### src/rtl/sdram_stream_master.sv
// Avalon-MM streaming master for the SDRAM controller: record writes an input
// sample stream to consecutive words, playback issues pipelined reads into an output FIFO.
module sdram_stream_master #(
    parameter int ADDR_W          = 25,
    parameter int DATA_W          = 16,
    parameter int MAX_OUTSTANDING = 4,
    parameter int FIFO_DEPTH      = 8
) (
    input  logic              clk_clk,
    input  logic              reset_reset_n,
    input  logic              start,
    input  logic              mode,
    input  logic              abort,
    input  logic [ADDR_W-1:0] base_addr,
    input  logic [ADDR_W-1:0] length,
    output logic              busy,
    output logic              done,
    output logic              aborted,
    input  logic [DATA_W-1:0] in_data,
    input  logic              in_valid,
    output logic              in_ready,
    output logic [DATA_W-1:0] out_data,
    output logic              out_valid,
    input  logic              out_ready,
    output logic [ADDR_W-1:0] m_address,
    output logic [1:0]        m_byteenable_n,
    output logic              m_chipselect,
    output logic [DATA_W-1:0] m_writedata,
    output logic              m_read_n,
    output logic              m_write_n,
    input  logic [DATA_W-1:0] m_readdata,
    input  logic              m_readdatavalid,
    input  logic              m_waitrequest
);
    localparam int OW = $clog2(MAX_OUTSTANDING + 1);
    localparam int CW = $clog2(FIFO_DEPTH + 1);
    localparam int PW = (FIFO_DEPTH > 1) ? $clog2(FIFO_DEPTH) : 1;

    typedef enum logic [2:0] {S_IDLE, S_REC, S_PLAY, S_DRAIN, S_FIN} state_t;

    state_t            state_q, state_d;
    logic [ADDR_W-1:0] addr_q, addr_d, remaining_q, remaining_d;
    logic [DATA_W-1:0] wdata_q, wdata_d;
    logic              req_q, req_d, wr_q, wr_d, aborted_q, aborted_d;
    logic [OW-1:0]     outst_q, outst_d;
    logic [CW-1:0]     fifo_cnt_q, fifo_cnt_d;
    logic [PW-1:0]     wr_ptr_q, wr_ptr_d, rd_ptr_q, rd_ptr_d;
    logic [DATA_W-1:0] fifo_mem_q [FIFO_DEPTH];

    logic accept, req_free, sample_acc, rd_issue, push, pop, flush;

    // req_q is the single pending request; it is held on the bus until accepted.
    assign accept     = req_q && !m_waitrequest;
    assign req_free   = !req_q || accept;
    assign sample_acc = in_valid && in_ready;
    assign push       = m_readdatavalid && (state_q == S_PLAY || state_q == S_DRAIN);
    assign pop        = out_valid && out_ready;
    assign flush      = (state_q == S_DRAIN) && (outst_q == '0) && aborted_q;

    // The pending read counts as in flight, so outstanding+fifo never exceeds FIFO_DEPTH.
    always_comb begin
        int inflight;
        inflight = 32'(outst_q) + 32'(req_q);
        rd_issue = (state_q == S_PLAY) && req_free && (remaining_q != '0) && !abort &&
                   (inflight < MAX_OUTSTANDING) &&
                   (inflight + 32'(fifo_cnt_q) < FIFO_DEPTH);
    end

    always_ff @(posedge clk_clk or negedge reset_reset_n) begin
        if (!reset_reset_n) begin
            state_q     <= S_IDLE;
            addr_q      <= '0;
            remaining_q <= '0;
            wdata_q     <= '0;
            req_q       <= 1'b0;
            wr_q        <= 1'b0;
            aborted_q   <= 1'b0;
            outst_q     <= '0;
            fifo_cnt_q  <= '0;
            wr_ptr_q    <= '0;
            rd_ptr_q    <= '0;
        end else begin
            state_q     <= state_d;
            addr_q      <= addr_d;
            remaining_q <= remaining_d;
            wdata_q     <= wdata_d;
            req_q       <= req_d;
            wr_q        <= wr_d;
            aborted_q   <= aborted_d;
            outst_q     <= outst_d;
            fifo_cnt_q  <= fifo_cnt_d;
            wr_ptr_q    <= wr_ptr_d;
            rd_ptr_q    <= rd_ptr_d;
        end
    end

    // Storage needs no reset: the pointers and count define what is valid.
    always_ff @(posedge clk_clk) begin
        if (push) fifo_mem_q[wr_ptr_q] <= m_readdata;
    end

    always_comb begin
        state_d = state_q;
        case (state_q)
            S_IDLE:  if (start) begin
                         if (length == '0) state_d = S_FIN;
                         else              state_d = mode ? S_PLAY : S_REC;
                     end
            S_REC:   if (req_free && (remaining_q == '0 || abort)) state_d = S_FIN;
            S_PLAY:  if (req_free && (remaining_q == '0 || abort)) state_d = S_DRAIN;
            S_DRAIN: if (outst_q == '0 && (aborted_q || fifo_cnt_q == '0)) state_d = S_FIN;
            S_FIN:   state_d = S_IDLE;
            default: state_d = S_IDLE;
        endcase
    end

    always_comb begin
        addr_d      = addr_q;
        remaining_d = remaining_q;
        wdata_d     = wdata_q;
        req_d       = req_q;
        wr_d        = wr_q;
        aborted_d   = aborted_q;
        outst_d     = outst_q;
        fifo_cnt_d  = fifo_cnt_q;
        wr_ptr_d    = wr_ptr_q;
        rd_ptr_d    = rd_ptr_q;

        if (state_q == S_IDLE && start) begin
            addr_d      = base_addr;
            remaining_d = length;
            aborted_d   = 1'b0;
        end
        if (((state_q == S_REC || state_q == S_PLAY) && req_free && abort) ||
            (state_q == S_DRAIN && abort))
            aborted_d = 1'b1;

        if (accept) begin
            req_d  = 1'b0;
            addr_d = addr_q + ADDR_W'(1);
        end
        if (sample_acc) begin
            req_d       = 1'b1;
            wr_d        = 1'b1;
            wdata_d     = in_data;
            remaining_d = remaining_q - ADDR_W'(1);
        end else if (rd_issue) begin
            req_d       = 1'b1;
            wr_d        = 1'b0;
            remaining_d = remaining_q - ADDR_W'(1);
        end

        case ({accept && !wr_q, m_readdatavalid && outst_q != '0})
            2'b10:   outst_d = outst_q + OW'(1);
            2'b01:   outst_d = outst_q - OW'(1);
            default: outst_d = outst_q;
        endcase

        if (push) wr_ptr_d = wr_ptr_q + PW'(1);
        if (pop)  rd_ptr_d = rd_ptr_q + PW'(1);
        case ({push, pop})
            2'b10:   fifo_cnt_d = fifo_cnt_q + CW'(1);
            2'b01:   fifo_cnt_d = fifo_cnt_q - CW'(1);
            default: fifo_cnt_d = fifo_cnt_q;
        endcase
        if (flush) begin
            wr_ptr_d   = '0;
            rd_ptr_d   = '0;
            fifo_cnt_d = '0;
        end
    end

    always_comb begin
        busy           = (state_q != S_IDLE);
        done           = (state_q == S_FIN);
        aborted        = (state_q == S_FIN) && aborted_q;
        in_ready       = (state_q == S_REC) && (remaining_q != '0) && !abort && req_free;
        m_chipselect   = req_q;
        m_read_n       = !(req_q && !wr_q);
        m_write_n      = !(req_q && wr_q);
        m_byteenable_n = req_q ? 2'b00 : 2'b11;
        m_address      = addr_q;
        m_writedata    = wdata_q;
        out_valid      = (fifo_cnt_q != '0);
        out_data       = fifo_mem_q[rd_ptr_q];
    end
endmodule

### config.mk
export PLATFORM = ihp-sg13g2
export DESIGN_NAME = sdram_stream_master
export DESIGN_NICKNAME = d
export VERILOG_FILES = /design/src/rtl/sdram_stream_master.sv
export SDC_FILE = /design/constraint.sdc
export NUM_CORES = 1
export LEC_CHECK = 0
export BUFFER_PORTS_ARGS = -buffer_cell sg13g2_buf_1
export CAP_MARGIN = 20
export CORE_MARGIN = 20
export CORE_UTILIZATION = 45
export DETAILED_ROUTE_END_ITERATION = 16
export GPL_TIMING_DRIVEN = 0
export PLACE_DENSITY_LB_ADDON = 0.3
export SYNTH_ARGS = -nofsm -noshare
export SYNTH_HDL_FRONTEND = slang
export SYNTH_SLANG_ARGS = --single-unit
### constraint.sdc
create_clock -name clk_clk -period 1.9 [get_ports clk_clk]
set_input_delay 0.095 -clock clk_clk [delete_from_list [all_inputs] [get_ports clk_clk]]
set_output_delay 0.095 -clock clk_clk [all_outputs]
set_load 0.1 [all_outputs]
### ihp-sg13g2_excerpts/config.mk
# From ihp-sg13g2/config.mk (excerpt)
# A value set with ?= is a default, which the design's own settings replace.
export DONT_USE_CELLS += \
sg13g2_lgcp_1 \
sg13g2_sighold \
sg13g2_slgcp_1 \
sg13g2_dfrbp_2
export IO_PLACER_V ?= Metal2
export IO_PLACER_H ?= Metal3
export MIN_ROUTING_LAYER    ?= Metal2
export MAX_ROUTING_LAYER    ?= Metal5
### ihp-sg13g2_excerpts/tech.lef
# From ihp-sg13g2/lef/sg13g2_tech.lef (excerpt)
LAYER Metal1
  TYPE ROUTING ;
  DIRECTION HORIZONTAL ;
  PITCH 0.42 ;
  WIDTH 0.16 ;
END Metal1
LAYER Metal2
  TYPE ROUTING ;
  DIRECTION VERTICAL ;
  PITCH 0.48 ;
  WIDTH 0.20 ;
END Metal2
LAYER Metal3
  TYPE ROUTING ;
  DIRECTION HORIZONTAL ;
  PITCH 0.42 ;
  WIDTH 0.20 ;
END Metal3
LAYER Metal4
  TYPE ROUTING ;
  DIRECTION VERTICAL ;
  PITCH 0.48 ;
  WIDTH 0.20 ;
END Metal4
LAYER Metal5
  TYPE ROUTING ;
  DIRECTION HORIZONTAL ;
  PITCH 0.42 ;
  WIDTH 0.20 ;
END Metal5
# From ihp-sg13g2/lef/sg13g2_stdcell.lef (excerpt)
SITE CoreSite
  CLASS CORE ;
  SIZE 0.48 BY 3.78 ;
END CoreSite
### ihp-sg13g2_excerpts/setRC.tcl
# From ihp-sg13g2/setRC.tcl (excerpt)
# Resistance in kohm and capacitance in pF, per um of wire. Final timing uses extracted values instead.
set_layer_rc -layer Metal2 -resistance 2.53519E-03 -capacitance 1.69121E-04
set_layer_rc -layer Metal3 -resistance 1.54329E-03 -capacitance 1.82832E-04
set_layer_rc -layer Metal4 -resistance 6.31424E-04 -capacitance 1.66454E-04
set_layer_rc -layer Metal5 -resistance 6.84051E-04 -capacitance 8.57431E-05
set_wire_rc -signal -resistance 2.07259E-03 -capacitance 1.73072E-04
set_wire_rc -clock -resistance 2.48603E-03 -capacitance 1.44812E-04
### ihp-sg13g2_excerpts/cells.lib
/* An excerpt, not the whole library; the values are those that the flow read. It holds, for a
   selection of cell families, the type with the most total area after synthesis (run 1). Some cells
   of the worst setup path after layout (run 1) are included. Some of that path's arcs have their
   delay table, in full. Further tables are examples, with their first few index points only.
   Everything else is left out. */
/* ihp-sg13g2/lib/sg13g2_stdcell_typ_1p20V_25C.lib */
library (sg13g2_stdcell_typ_1p20V_25C) {
  delay_model : table_lookup;
  capacitive_load_unit (1,pf);
  leakage_power_unit : "1pW";
  time_unit : "1ns";
  voltage_unit : "1V";
  nom_temperature : 25;
  nom_voltage : 1.2;
  operating_conditions (sg13g2_stdcell_typ_1p20V_25C) {
    process : 1;
    temperature : 25;
    voltage : 1.2;
  }
  power_lut_template (POWER_7x7ds1) {
    variable_1 : input_transition_time;
    variable_2 : total_output_net_capacitance;
  }
  lu_table_template (TIMING_DELAY_7x7ds1) {
    variable_1 : input_net_transition;
    variable_2 : total_output_net_capacitance;
  }
  power_lut_template (passive_POWER_7x1ds1) {
    variable_1 : input_transition_time;
  }
  cell (sg13g2_a21oi_2) {
    area : 14.5152;
    pin (Y) {
      direction : "output";
      function : "!((A1*A2)+B1)";
      max_capacitance : 0.6;
      timing () {
        related_pin : "A1";
        timing_sense : negative_unate;
        timing_type : combinational;
        cell_fall (TIMING_DELAY_7x7ds1) {
          index_1 ("0.0186, 0.0966, 0.174, 0.3294, 0.6408, 1.263, 2.5074");
          index_2 ("0.001, 0.0468, 0.078, 0.1296, 0.216, 0.36, 0.6");
          values ( \
            "0.0360945, 0.133629, 0.197825, 0.303535, 0.480483, 0.774502, 1.26474", \
            "0.0637239, 0.17566, 0.240317, 0.346135, 0.522742, 0.817585, 1.30751", \
            "0.0806653, 0.212489, 0.280869, 0.38807, 0.564745, 0.85905, 1.34941", \
            "0.103948, 0.270867, 0.350547, 0.467041, 0.647822, 0.942339, 1.43191", \
            "0.136403, 0.357858, 0.45845, 0.598073, 0.801582, 1.10925, 1.60085", \
            "0.179835, 0.48178, 0.614215, 0.795996, 1.04603, 1.40259, 1.93011", \
            "0.237309, 0.647697, 0.831107, 1.07427, 1.40553, 1.85557, 2.48591" \
          );
        }
      }
    }
    pin (A1) {
      direction : "input";
      capacitance : 0.00581304;
      rise_capacitance : 0.00575811;
      fall_capacitance : 0.00586796;
    }
    pin (A2) {
      direction : "input";
      capacitance : 0.00608028;
      rise_capacitance : 0.00617136;
      fall_capacitance : 0.0059892;
    }
    pin (B1) {
      direction : "input";
      capacitance : 0.00564011;
      rise_capacitance : 0.00578165;
      fall_capacitance : 0.00549856;
    }
  }
  cell (sg13g2_buf_1) {
    area : 7.2576;
    cell_leakage_power : 110.317;
    pin (X) {
      direction : "output";
      function : "A";
      max_capacitance : 0.3;
    }
    pin (A) {
      direction : "input";
      capacitance : 0.00226339;
      rise_capacitance : 0.00229273;
      fall_capacitance : 0.00223405;
    }
  }
  cell (sg13g2_dfrbpq_1) {
    area : 48.9888;
    cell_leakage_power : 510.516;
    pin (Q) {
      direction : "output";
      function : "IQ";
      max_capacitance : 0.3;
    }
    pin (CLK) {
      direction : "input";
      capacitance : 0.00276968;
      rise_capacitance : 0.00296935;
      fall_capacitance : 0.00253673;
      internal_power () {
        rise_power (passive_POWER_7x1ds1) {
          index_1 ("0.0186, 0.0966");
          values ( \
            "0.0110468, 0.0106605" \
          );
        }
      }
    }
    pin (D) {
      direction : "input";
      capacitance : 0.00141962;
      rise_capacitance : 0.00140953;
      fall_capacitance : 0.00142972;
    }
    pin (RESET_B) {
      direction : "input";
      capacitance : 0.00508666;
      rise_capacitance : 0.00509659;
      fall_capacitance : 0.00507838;
    }
    ff (IQ,IQN) {
      clear : "RESET_B'";
      clocked_on : "CLK";
      next_state : "D";
    }
  }
  cell (sg13g2_mux2_1) {
    area : 18.144;
    cell_leakage_power : 246.339;
    pin (X) {
      direction : "output";
      function : "(!S*A0)+(S*A1)";
      max_capacitance : 0.3;
      internal_power () {
        related_pin : "S";
        rise_power (POWER_7x7ds1) {
          index_1 ("0.0186, 0.0966, 0.174");
          index_2 ("0.001, 0.0234");
          values ( \
            "0.00907677, 0.00945737", \
            "0.00898543, 0.00934673", \
            "0.00895423, 0.00924473" \
          );
        }
      }
    }
    pin (A0) {
      direction : "input";
      capacitance : 0.00278055;
      rise_capacitance : 0.00282301;
      fall_capacitance : 0.00273808;
    }
    pin (A1) {
      direction : "input";
      capacitance : 0.00288461;
      rise_capacitance : 0.0029269;
      fall_capacitance : 0.00284232;
    }
    pin (S) {
      direction : "input";
      capacitance : 0.00505031;
      rise_capacitance : 0.00509659;
      fall_capacitance : 0.00500403;
    }
  }
  cell (sg13g2_nand3_1) {
    area : 9.072;
    pin (Y) {
      direction : "output";
      function : "!(A*B*C)";
      max_capacitance : 0.3;
      timing () {
        related_pin : "A";
        timing_sense : negative_unate;
        timing_type : combinational;
        cell_fall (TIMING_DELAY_7x7ds1) {
          index_1 ("0.0186, 0.0966, 0.174, 0.3294, 0.6408, 1.263, 2.5074");
          index_2 ("0.001, 0.0234, 0.039, 0.0648, 0.108, 0.18, 0.3");
          values ( \
            "0.0439296, 0.180243, 0.273306, 0.426913, 0.684112, 1.11264, 1.82685", \
            "0.0694206, 0.217081, 0.310674, 0.464647, 0.722055, 1.15111, 1.86538", \
            "0.0856332, 0.252329, 0.347774, 0.502035, 0.759518, 1.18809, 1.90242", \
            "0.108146, 0.311207, 0.416124, 0.575859, 0.834069, 1.2623, 1.97746", \
            "0.140848, 0.401689, 0.527262, 0.708536, 0.98259, 1.41476, 2.12781", \
            "0.187646, 0.531913, 0.692326, 0.915855, 1.23504, 1.70455, 2.43509", \
            "0.254861, 0.712685, 0.926169, 1.21319, 1.61689, 2.17871, 2.99382" \
          );
        }
      }
    }
    pin (A) {
      direction : "input";
      capacitance : 0.00287977;
      rise_capacitance : 0.00291574;
      fall_capacitance : 0.0028438;
    }
    pin (B) {
      direction : "input";
      capacitance : 0.00300949;
      rise_capacitance : 0.00311491;
      fall_capacitance : 0.00290407;
    }
    pin (C) {
      direction : "input";
      capacitance : 0.00297917;
      rise_capacitance : 0.00310025;
      fall_capacitance : 0.00285809;
    }
  }
  cell (sg13g2_nor2_1) {
    area : 7.2576;
    cell_leakage_power : 82.9235;
    pin (Y) {
      direction : "output";
      function : "!(A+B)";
      max_capacitance : 0.3;
    }
    pin (A) {
      direction : "input";
      capacitance : 0.00304068;
      rise_capacitance : 0.00301218;
      fall_capacitance : 0.00306918;
    }
    pin (B) {
      direction : "input";
      capacitance : 0.00291906;
      rise_capacitance : 0.00299277;
      fall_capacitance : 0.00284534;
    }
  }
  cell (sg13g2_o21ai_1) {
    area : 9.072;
    pin (Y) {
      direction : "output";
      function : "!((A1+A2)*B1)";
      max_capacitance : 0.3;
      timing () {
        related_pin : "A2";
        timing_sense : negative_unate;
        timing_type : combinational;
        cell_rise (TIMING_DELAY_7x7ds1) {
          index_1 ("0.0186, 0.0966, 0.174, 0.3294, 0.6408, 1.263, 2.5074");
          index_2 ("0.001, 0.0234, 0.039, 0.0648, 0.108, 0.18, 0.3");
          values ( \
            "0.0584838, 0.216364, 0.323736, 0.501108, 0.797254, 1.29094, 2.11355", \
            "0.0878974, 0.251992, 0.359716, 0.537206, 0.834034, 1.32767, 2.1505", \
            "0.108542, 0.286795, 0.394957, 0.572486, 0.869307, 1.3633, 2.186", \
            "0.138326, 0.351492, 0.466028, 0.646014, 0.942668, 1.43697, 2.25916", \
            "0.182284, 0.454787, 0.590403, 0.787454, 1.09313, 1.58775, 2.4096", \
            "0.246029, 0.602823, 0.773941, 1.01491, 1.36082, 1.8818, 2.7062", \
            "0.341258, 0.812032, 1.03885, 1.34698, 1.78162, 2.39048, 3.28783" \
          );
        }
      }
    }
    pin (A1) {
      direction : "input";
      capacitance : 0.00337155;
      rise_capacitance : 0.00346418;
      fall_capacitance : 0.00327892;
    }
    pin (A2) {
      direction : "input";
      capacitance : 0.0033406;
      rise_capacitance : 0.00352754;
      fall_capacitance : 0.00315366;
    }
    pin (B1) {
      direction : "input";
      capacitance : 0.00320963;
      rise_capacitance : 0.00329962;
      fall_capacitance : 0.00311964;
    }
  }
}
; Use of the excerpt's cells after synthesis (run 1)
[synth_cell_usage]
columns = cell_type, count, total_area_um2
row1 = dfrbpq_1, 213, 10434.6
row2 = mux2_1, 162, 2939.3
row3 = buf_1, 56, 406.4
row4 = nor2_1, 56, 406.4
row5 = o21ai_1, 44, 399.2
row6 = nand3_1, 22, 199.6
row7 = a21oi_2, 2, 29.0
row8 = other types (29), 366, 4473.7
row9 = total, 921, 19288.3

; Slew, load and delay along the final worst setup path (run 1)
; Extracted parasitics: loads include the wires, and delays are computed at the effective capacitance, not at the whole load.
[layout_launch]
kind = register to register
launch_clk_at_ns = 0.3011
[layout_path_arcs]
columns = cell_type, arc, edges, input_wire_delay_ns, input_transition_ns, fanout, output_load_pF, arc_delay_ns
row1 = dfrbpq_1, CLK to Q, rise to fall, 0.0000, 0.0255, 4, 0.0172, 0.1973
row2 = nor4_1, B to Y, fall to rise, 0.0002, 0.0608, 2, 0.0096, 0.2276
row3 = nand3_1, A to Y, rise to fall, 0.0001, 0.2146, 1, 0.0062, 0.1325
row4 = nor3_2, A to Y, fall to rise, 0.0000, 0.1062, 6, 0.0324, 0.2386
row5 = a21oi_2, A1 to Y, rise to fall, 0.0009, 0.2331, 6, 0.0287, 0.1769
row6 = buf_1, A to X, fall to fall, 0.0002, 0.1332, 2, 0.0096, 0.1169
row7 = a21oi_2, A1 to Y, fall to rise, 0.0001, 0.0414, 4, 0.0234, 0.1172
row8 = buf_2, A to X, rise to rise, 0.0003, 0.1350, 3, 0.0246, 0.1425
row9 = buf_2, A to X, rise to rise, 0.0002, 0.0626, 8, 0.0427, 0.1414
row10 = a21oi_1, B1 to Y, rise to fall, 0.0003, 0.0958, 1, 0.0048, 0.0568
row11 = o21ai_1, A2 to Y, fall to rise, 0.0000, 0.0637, 1, 0.0050, 0.1044
[layout_capture]
t_arrival_ns = 1.9554
required_ns = 2.0694
path_slack_ns = 0.1139

==> out/summary.txt, run 1 <==
CP startpoint -> remaining_q[15]$_DFFE_PN0P_
Post-Syn Area -> 0.01929 mm^2
Drt first pass iters -> 4
Worst vdd ir -> 0.008845 V
Final setup vio count -> 0
Final ANT Viol Nets -> 0
Worst-Margin Slew -> 0.4584 ns
Share of layout cells above drive strength 1 -> 0.09173
Post-place setup slack -> -0.3253 ns
Pins over their fanout limit -> 0
Core Rows -> 54
PnR Total Power -> 21.27 mW
Metal2 WL -> 20,670 um
Final period utilization -> 0.9401
Routed wl Metal4 -> 644 um
R2r setup slk -> 0.11 ns
Root buf cell -> buf_8
Chip height -> 247.0 um
Placed insts -> 1,242
Worst hold path class -> in -> reg
Setup TNS -> 0 ns
Post-layout instance area -> 0.02399 mm^2
DRC Markers -> 0
Seq. cell area -> 0.01044 mm^2
Capturing point of the worst reg2reg path -> remaining_q[4]$_DFFE_PN0P_
Metal3 WL -> 17,990 um
Core footprint -> 0.04213 mm^2
Initial antenna violation count -> 0
Reg2Reg Launch Point -> remaining_q[15]$_DFFE_PN0P_
Distinct cell type count after synthesis -> 36
Die Area -> 0.06103 mm^2
Fmax -> 559.9 MHz
Final clock skew -> 0.01080 ns
CP max FO -> 8
Number of port buffers -> 140
Final Max Tran Viols -> 0
CTS H-tree lvls -> 2
Simple-Gate Fraction of Synth Area -> 0.1129
Largest net degree at the start of global routing -> 9
WL final -> 39,300 um
CP Class -> reg -> reg
Non-Filler Instances -> 1,330
First-pass GRT wire length -> 60,670 um
Worst Setup EP -> remaining_q[4]$_DFFE_PN0P_
Total leakage power -> 1305 nW
Pwr Density -> 886.6 mW/mm^2
Initial core utilization -> 0.4578
DR iter-0 viols -> 385
Dpl cell area -> 0.02163 mm^2
Max Cap Viol -> 0
Area Overhead vs Synth -> 24.36%
Worst hold slack -> 0.02206 ns
Post-synthesis cell count -> 921
XOR/XNOR share of the synthesized area -> 0.009783
Die X-Extent -> 247.0 um
Critical Path End Type -> flop
Hold Fails Final Rpt -> 0
Predominant post-synthesis flop cell -> dfrbpq_1
TAP cells -> 0
CTS tree -> built
Compound-Gate Fraction of Synth Area -> 0.06751
Vias in the first global route -> 8,701
Run status -> finished clean
Commonest non-fill, non-tap cells in the layout -> buf_1 (221), dfrbpq_1 (212), mux2_1 (162), tiehi (128), buf_2 (55)
WP data required -> 2.07 ns
Startpoint types -> flop
Clock Tree Buf Depth -> 3
Worst-path clk slew -> 0.03 ns
GRT Util Overall -> 0.08419
Multi-input gate area in the final layout -> 0.007860 mm^2
Mean post-synth cell area -> 20.94 um^2
Clock sinks -> 213
Hpwl dp -> 29,030 um
Num CTS Buffers -> 32
Routed wire per std cell -> 29.55 um
Register area share after synthesis -> 0.5410
Via count -> 7,993
Filler Cells Inserted -> 2,130
Commonest non-fill, non-tap cell in the layout -> buf_1
Worst EP arrival -> 1.96 ns
IO Count -> 158
R2r worst-path depth -> 10
Fin crit period -> 1.786 ns
Vias per cell -> 6.010
Main combinational cell family by area after synthesis -> multiplexers
Nets -> 1,421
Final worst slack -> 0.1139 ns
Multiplexer share of the synthesized area -> 0.2156
Max-slew headroom -> 0.8172
Grt ovf -> 0
Synth Warn # -> 1
# diodes -> 0
Routability cong. -> 0.5659
DR top layer -> Metal4
Final Util -> 0.5694
Insertion delay to the later sink of the worst-skew pair -> 0.30 ns
Register bit count reported by yosys -> 213
-- where the power goes --
group	switching [mW]	internal [mW]
registers	0.788	8.83
clock network	1.30	2.36
logic	5.08	2.91
-- sequential cells by signal, summed over array words and instances, names as in the netlist --
| signal | flops |
|---|---|
| wr_q | 1 |
| fifo_mem_q | 128 |
| wr_ptr_q | 3 |
| fifo_cnt_q | 4 |
| outst_q | 3 |
| m_writedata | 16 |
| aborted_q | 1 |
| remaining_q | 25 |
| m_chipselect | 1 |
| state_q | 3 |
| rd_ptr_q | 3 |
| m_address | 25 |
-- kinds of logic after synthesis --
logic type / count (synthesis)
AND/OR/NAND/NOR: 238
flip-flops: 213
multiplexers: 194
buffers and inverters: 137
AO/OA/AOI/OAI: 125
XOR/XNOR: 13
other: 1
-- per-layer routing --
layer / track usage / vias up
Metal1: - / 4179
Metal2: 0.2044 / 3684
Metal3: 0.1390 / 130
Metal4: 0.00007130 / 0
Metal5: 0 / -
-- cell usage after synthesis, drive strengths merged (16+ instances only) --
library cell | number | area share
inv | 50 | 0.014
buf | 87 | 0.039
a21oi | 39 | 0.019
mux4 | 32 | 0.063
nand2 | 41 | 0.016
nand3 | 22 | 0.010
dfrbpq | 213 | 0.54
a221oi | 19 | 0.014
o21ai | 44 | 0.021
nor4 | 19 | 0.012
nor2 | 57 | 0.022
nor3 | 39 | 0.019
mux2 | 162 | 0.15
a22oi | 16 | 0.0090
-- worst min-delay path by stage --
stage	from	to	slack, ns	cells after the start
finish	base_addr[17]	m_address[17]$_DFFE_PN0P_	0.02	3
global route	length[4]	remaining_q[4]$_DFFE_PN0P_	0.01	3
CTS	length[2]	remaining_q[2]$_DFFE_PN0P_	0.005	3
detailed placement	base_addr[10]	m_address[10]$_DFFE_PN0P_	0.27	3
global placement	base_addr[13]	m_address[13]$_DFFE_PN0P_	0.25	3
floorplan	reset_reset_n	aborted_q$_DFFE_PN0P_	0.19	0
-- layout make-up --
type	count	area share
flip-flops and latches	213	0.4351
multi-input cells	570	0.3277
repair buffers	250	0.09682
clock buffers	34	0.05885
tie cells	128	0.03873
plain buffers	85	0.03139
inverters	50	0.01150
-- critical path, cell delays in order, from the launching register on --
cell,delay [ns]
dfrbpq_1,0.20
nor4_1,0.23
nand3_1,0.13
nor3_2,0.24
a21oi_2,0.18
buf_1,0.12
a21oi_2,0.12
buf_2,0.14
buf_2,0.14
a21oi_1,0.06
o21ai_1,0.10
-- timing repair --
| action | CTS | global route |
|---|---|---|
| gates resized for setup | 30 | 26 |
| endpoints found under the hold margin | 44 | 0 |
| pin swaps | 1 | 2 |
| hold buffers | 44 | 0 |
| setup buffers | 0 | 12 |
| setup endpoints to repair | 86 | 114 |
Power figures use the tool's default switching activity.
==> run 2, diff against run 1 <==
--- a/config.mk
+++ b/config.mk
@@ -5,6 +5,7 @@
 export SDC_FILE = /design/constraint.sdc
 export NUM_CORES = 1
 export LEC_CHECK = 0
+export ABC_AREA = 1
 export BUFFER_PORTS_ARGS = -buffer_cell sg13g2_buf_1
 export CAP_MARGIN = 20
 export CORE_MARGIN = 20
==> run 2 against run 1 <==
Against the previous run: maximum frequency shrank 9.3%; combinational power grew 20%; non-clock buffer count grew 78; power grew 9.3%; flip-flop and latch count is the same; critical path type unchanged; sequential share of layout area shrank 3.7 points; synthesized area grew 5.7%; sequential power grew 3.7%; the flow now finishes with violations (setup timing).
==> out/summary.txt, run 2 <==
Run status -> complete, but fails checks
Failing checks -> setup timing
Total leakage power -> 1294 nW (-0.92%)
Final clock skew -> 0.01277 ns (+0.001963 ns)
Area Overhead vs Synth -> 28.78%
Final worst slack -> -0.06880 ns (-0.1827 ns)
Fin crit period -> 1.969 ns (+0.1827 ns)
IO Count -> 158 (unchanged)
Worst hold slack -> 0.02968 ns (+0.007615 ns)
GRT Util Overall -> 0.1051 (+0.02091)
DR iter-0 viols -> 709 (+84%)
Nets -> 1,911 (+34%)
Initial antenna violation count -> 0 (unchanged)
Post-synthesis cell count -> 1,325 (+44%)
# diodes -> 0 (unchanged)
Fmax -> 507.9 MHz (-9.3%)
Initial core utilization -> 0.4614 (+0.003561)
Yosys top cell area share -> 0.5116 (-0.02940)
CP max FO -> 8 (unchanged)
Die Area -> 0.06396 mm^2 (+4.8%)
Synth area leaders -> dfrbpq_1 (51%), o21ai_1 (8.5%), nand2_1 (7.5%), a21oi_1 (3.8%), nand2_2 (3.0%)
Vias in the first global route -> 10,850 (+25%)
CP Class -> reg -> reg
Cells on Worst Hold Path -> 3 (unchanged)
Hold Fails Final Rpt -> 0 (unchanged)
Final setup vio count -> 30 (+30)
WP data required -> 2.08 ns (about the same)
Num CTS Buffers -> 32 (unchanged)
Biggest register -> fifo_mem_q
Root buf cell -> buf_8
Metal3 WL -> 22,300 um (+24%)
Min-delay src -> base_addr[0]
Number of port buffers -> 157 (+12%)
Final ANT Viol Nets -> 0 (unchanged)
Leading area contributor after synthesis -> dfrbpq_1
Max Cap Viol -> 0 (unchanged)
Clock sinks -> 213 (unchanged)
Capturing point of the worst reg2reg path -> remaining_q[9]$_DFFE_PN0P_
Commonest non-fill, non-tap cells in the layout -> buf_1 (294), nand2_1 (208), dfrbpq_1 (203), o21ai_1 (191), tiehi (128)
Startpoint types -> flop
Top cells by count, synth -> dfrbpq_1 (213), nand2_1 (211), o21ai_1 (191)
Routed wl Metal4 -> 3329 um (+420%)
CTS H-tree lvls -> 2 (unchanged)
Drt first pass iters -> 4 (unchanged)
R2r worst-path depth -> 18 (+8)
Routability cong. -> 0.5570 (-1.6%)
Synth Warn # -> 1 (unchanged)
Worst-Margin Slew -> 0.4503 ns (-0.008132 ns)
Core Rows -> 55 (+1.9%)
Routed wire per std cell -> 28.88 um (-2.3%)
Insertion delay to the later sink of the worst-skew pair -> 0.30 ns (about the same)
Reg2Reg Launch Point -> remaining_q[0]$_DFFE_PN0P_
Commonest non-fill, non-tap cell in the layout -> buf_1
Hpwl dp -> 39,370 um (+36%)
Worst hold path class -> in -> reg
Pins over their fanout limit -> 0 (unchanged)
Post-Syn Area -> 0.02040 mm^2 (+5.7%)
Die X-Extent -> 252.9 um (+2.4%)
R2r setup slk -> -0.07 ns (-0.18 ns)
Register bit count reported by yosys -> 213 (unchanged)
Core footprint -> 0.04421 mm^2 (+4.9%)
Vias per cell -> 6.045 (+0.58%)
Multi-input gate area in the final layout -> 0.008520 mm^2 (+8.4%)
Filler Cells Inserted -> 2,350 (+10%)
Grt ovf -> 0 (unchanged)
Final Max Tran Viols -> 0 (unchanged)
Share of layout cells above drive strength 1 -> 0.1154 (+0.02366)
Predominant post-synthesis flop cell -> dfrbpq_1
First-pass GRT wire length -> 78,600 um (+30%)
DRC Markers -> 0 (unchanged)
Chip height -> 252.9 um (+2.4%)
Final period utilization -> 1.036 (+0.09615)
Distinct cell type count after synthesis -> 34 (-5.6%)
WL final -> 52,570 um (+34%)
Via count -> 11,000 (+38%)
Max-slew headroom -> 0.8204 (+0.003243)
Metal2 WL -> 26,940 um (+30%)
Register area share after synthesis -> 0.5116 (-0.02940)
Worst vdd ir -> 0.02613 V (+200%)
Max reg flops -> 128 (unchanged)
TAP cells -> 0 (unchanged)
Clock Tree Buf Depth -> 3 (unchanged)
Seq. cell area -> 0.01045 mm^2 (+0.16%)
Pwr Density -> 884.6 mW/mm^2 (-0.23%)
Worst-path clk slew -> 0.03 ns (about the same)
Most common cell in the netlist -> dfrbpq_1
RSZ-0062 raised after global routing -> true
Worst EP arrival -> 2.15 ns (+0.19 ns)
CTS tree -> built
Mean post-synth cell area -> 15.39 um^2 (-26%)
Final Util -> 0.5942 (+0.02483)
Hold Path Sink -> m_address[0]$_DFFE_PN0P_
Largest net degree at the start of global routing -> 9 (unchanged)
Critical Path End Type -> flop
## run 2: cell count changes in the layout (fill, tap and decap cells not counted), moves of 56 or more
cell     change
nand2_1    +170
inv_1       +57
o21ai_1    +147
nand2_2     +56
mux2_1     -146
buf_1       +73
## run 2: logic make-up (layout without fill, tap and decap cells)
kind of cell | after synthesis | in the layout | synth area share
muxes | 16 | 16 | 0.01423
DFF | 213 | 213 | 0.5116
buffers and inverters | 189 | 557 | 0.07392
xor gates and xnor gates | 27 | 27 | 0.01921
and+or+nand+nor | 573 | 573 | 0.2412
other | 1 | 128 | 0.0003558
AOI/OAI and AO/OA | 306 | 306 | 0.1394
## run 2: layer usage
layer   track usage  vias to the layer above  part of all wire
Metal1            -                     5437                 -
Metal2       0.2637                     5130              0.51
Metal3       0.1608                      434              0.42
Metal4     0.007640                        0             0.063
Metal5            0                        -                 0
## run 2: cell type report
type,count,area share
inverter,110,0.02314
buffer,76,0.03419
multi-input combinational,922,0.3244
tie,128,0.03536
clock buffer,34,0.05374
sequential,213,0.3979
timing repair buffer,337,0.1313
## run 2: worst max path at each step
| stage | end | slack, ns | start | cells past startpoint |
|---|---|---|---|---|
| after floorplan | fifo_cnt_q[3]$_DFFE_PN0P_ | -0.32 | fifo_cnt_q[2]$_DFFE_PN0P_ | 11 |
| after global placement | m_address[11]$_DFFE_PN0P_ | -0.59 | reset_reset_n | 1 |
| after detailed placement | remaining_q[18]$_DFFE_PN0P_ | -0.75 | remaining_q[0]$_DFFE_PN0P_ | 19 |
| after CTS | remaining_q[9]$_DFFE_PN0P_ | -0.13 | remaining_q[1]$_DFFE_PN0P_ | 18 |
| after global routing | wr_q$_DFFE_PN0P_ | -0.23 | remaining_q[0]$_DFFE_PN0P_ | 17 |
| final | remaining_q[9]$_DFFE_PN0P_ | -0.07 | remaining_q[0]$_DFFE_PN0P_ | 18 |
## run 2: worst max-delay path, stage by stage, from the launching register on
cell and delay (ns):
dfrbpq_2 0.18, nor2_2 0.07, nand4_1 0.18, nor3_2 0.14, nand4_1 0.13, buf_4 0.11
nor3_2 0.11, nand4_1 0.12, buf_2 0.11, nand2_2 0.03, nor2b_2 0.04, nand3_1 0.06
buf_8 0.10, buf_16 0.07, buf_16 0.07, buf_16 0.06, buf_16 0.06, nand4_1 0.14
nand2_2 0.05
## run 2: stage by stage
stage	power [mW]	area (um^2)	std cells	setup TNS, ns	worst slack [ns]
floorplan	16.43	21350	1452	-0.5722	-0.3225
global placement	18.19	22490	1609	-54.52	-0.5931
detailed placement	18.67	23120	1696	-26.68	-0.7456
CTS	22.89	25770	1780	-2.808	-0.1297
global route	24.25	26270	1820	-7.622	-0.2277
finish	23.24	26270	1820	-1.146	-0.06880
## run 2: what timing repair did
action,4_1_cts,5_1_grt
hold endpoints to repair,36,0
hold buffers,36,0
setup buffers,16,41
resized for setup,95,43
pin swaps,23,33
endpoints found under the setup margin,64,79
cloned,0,0
## run 2: power breakdown
group	internal, mW	switching, mW
clock network	2.36	1.32
logic	3.06	6.52
registers	9.07	0.906
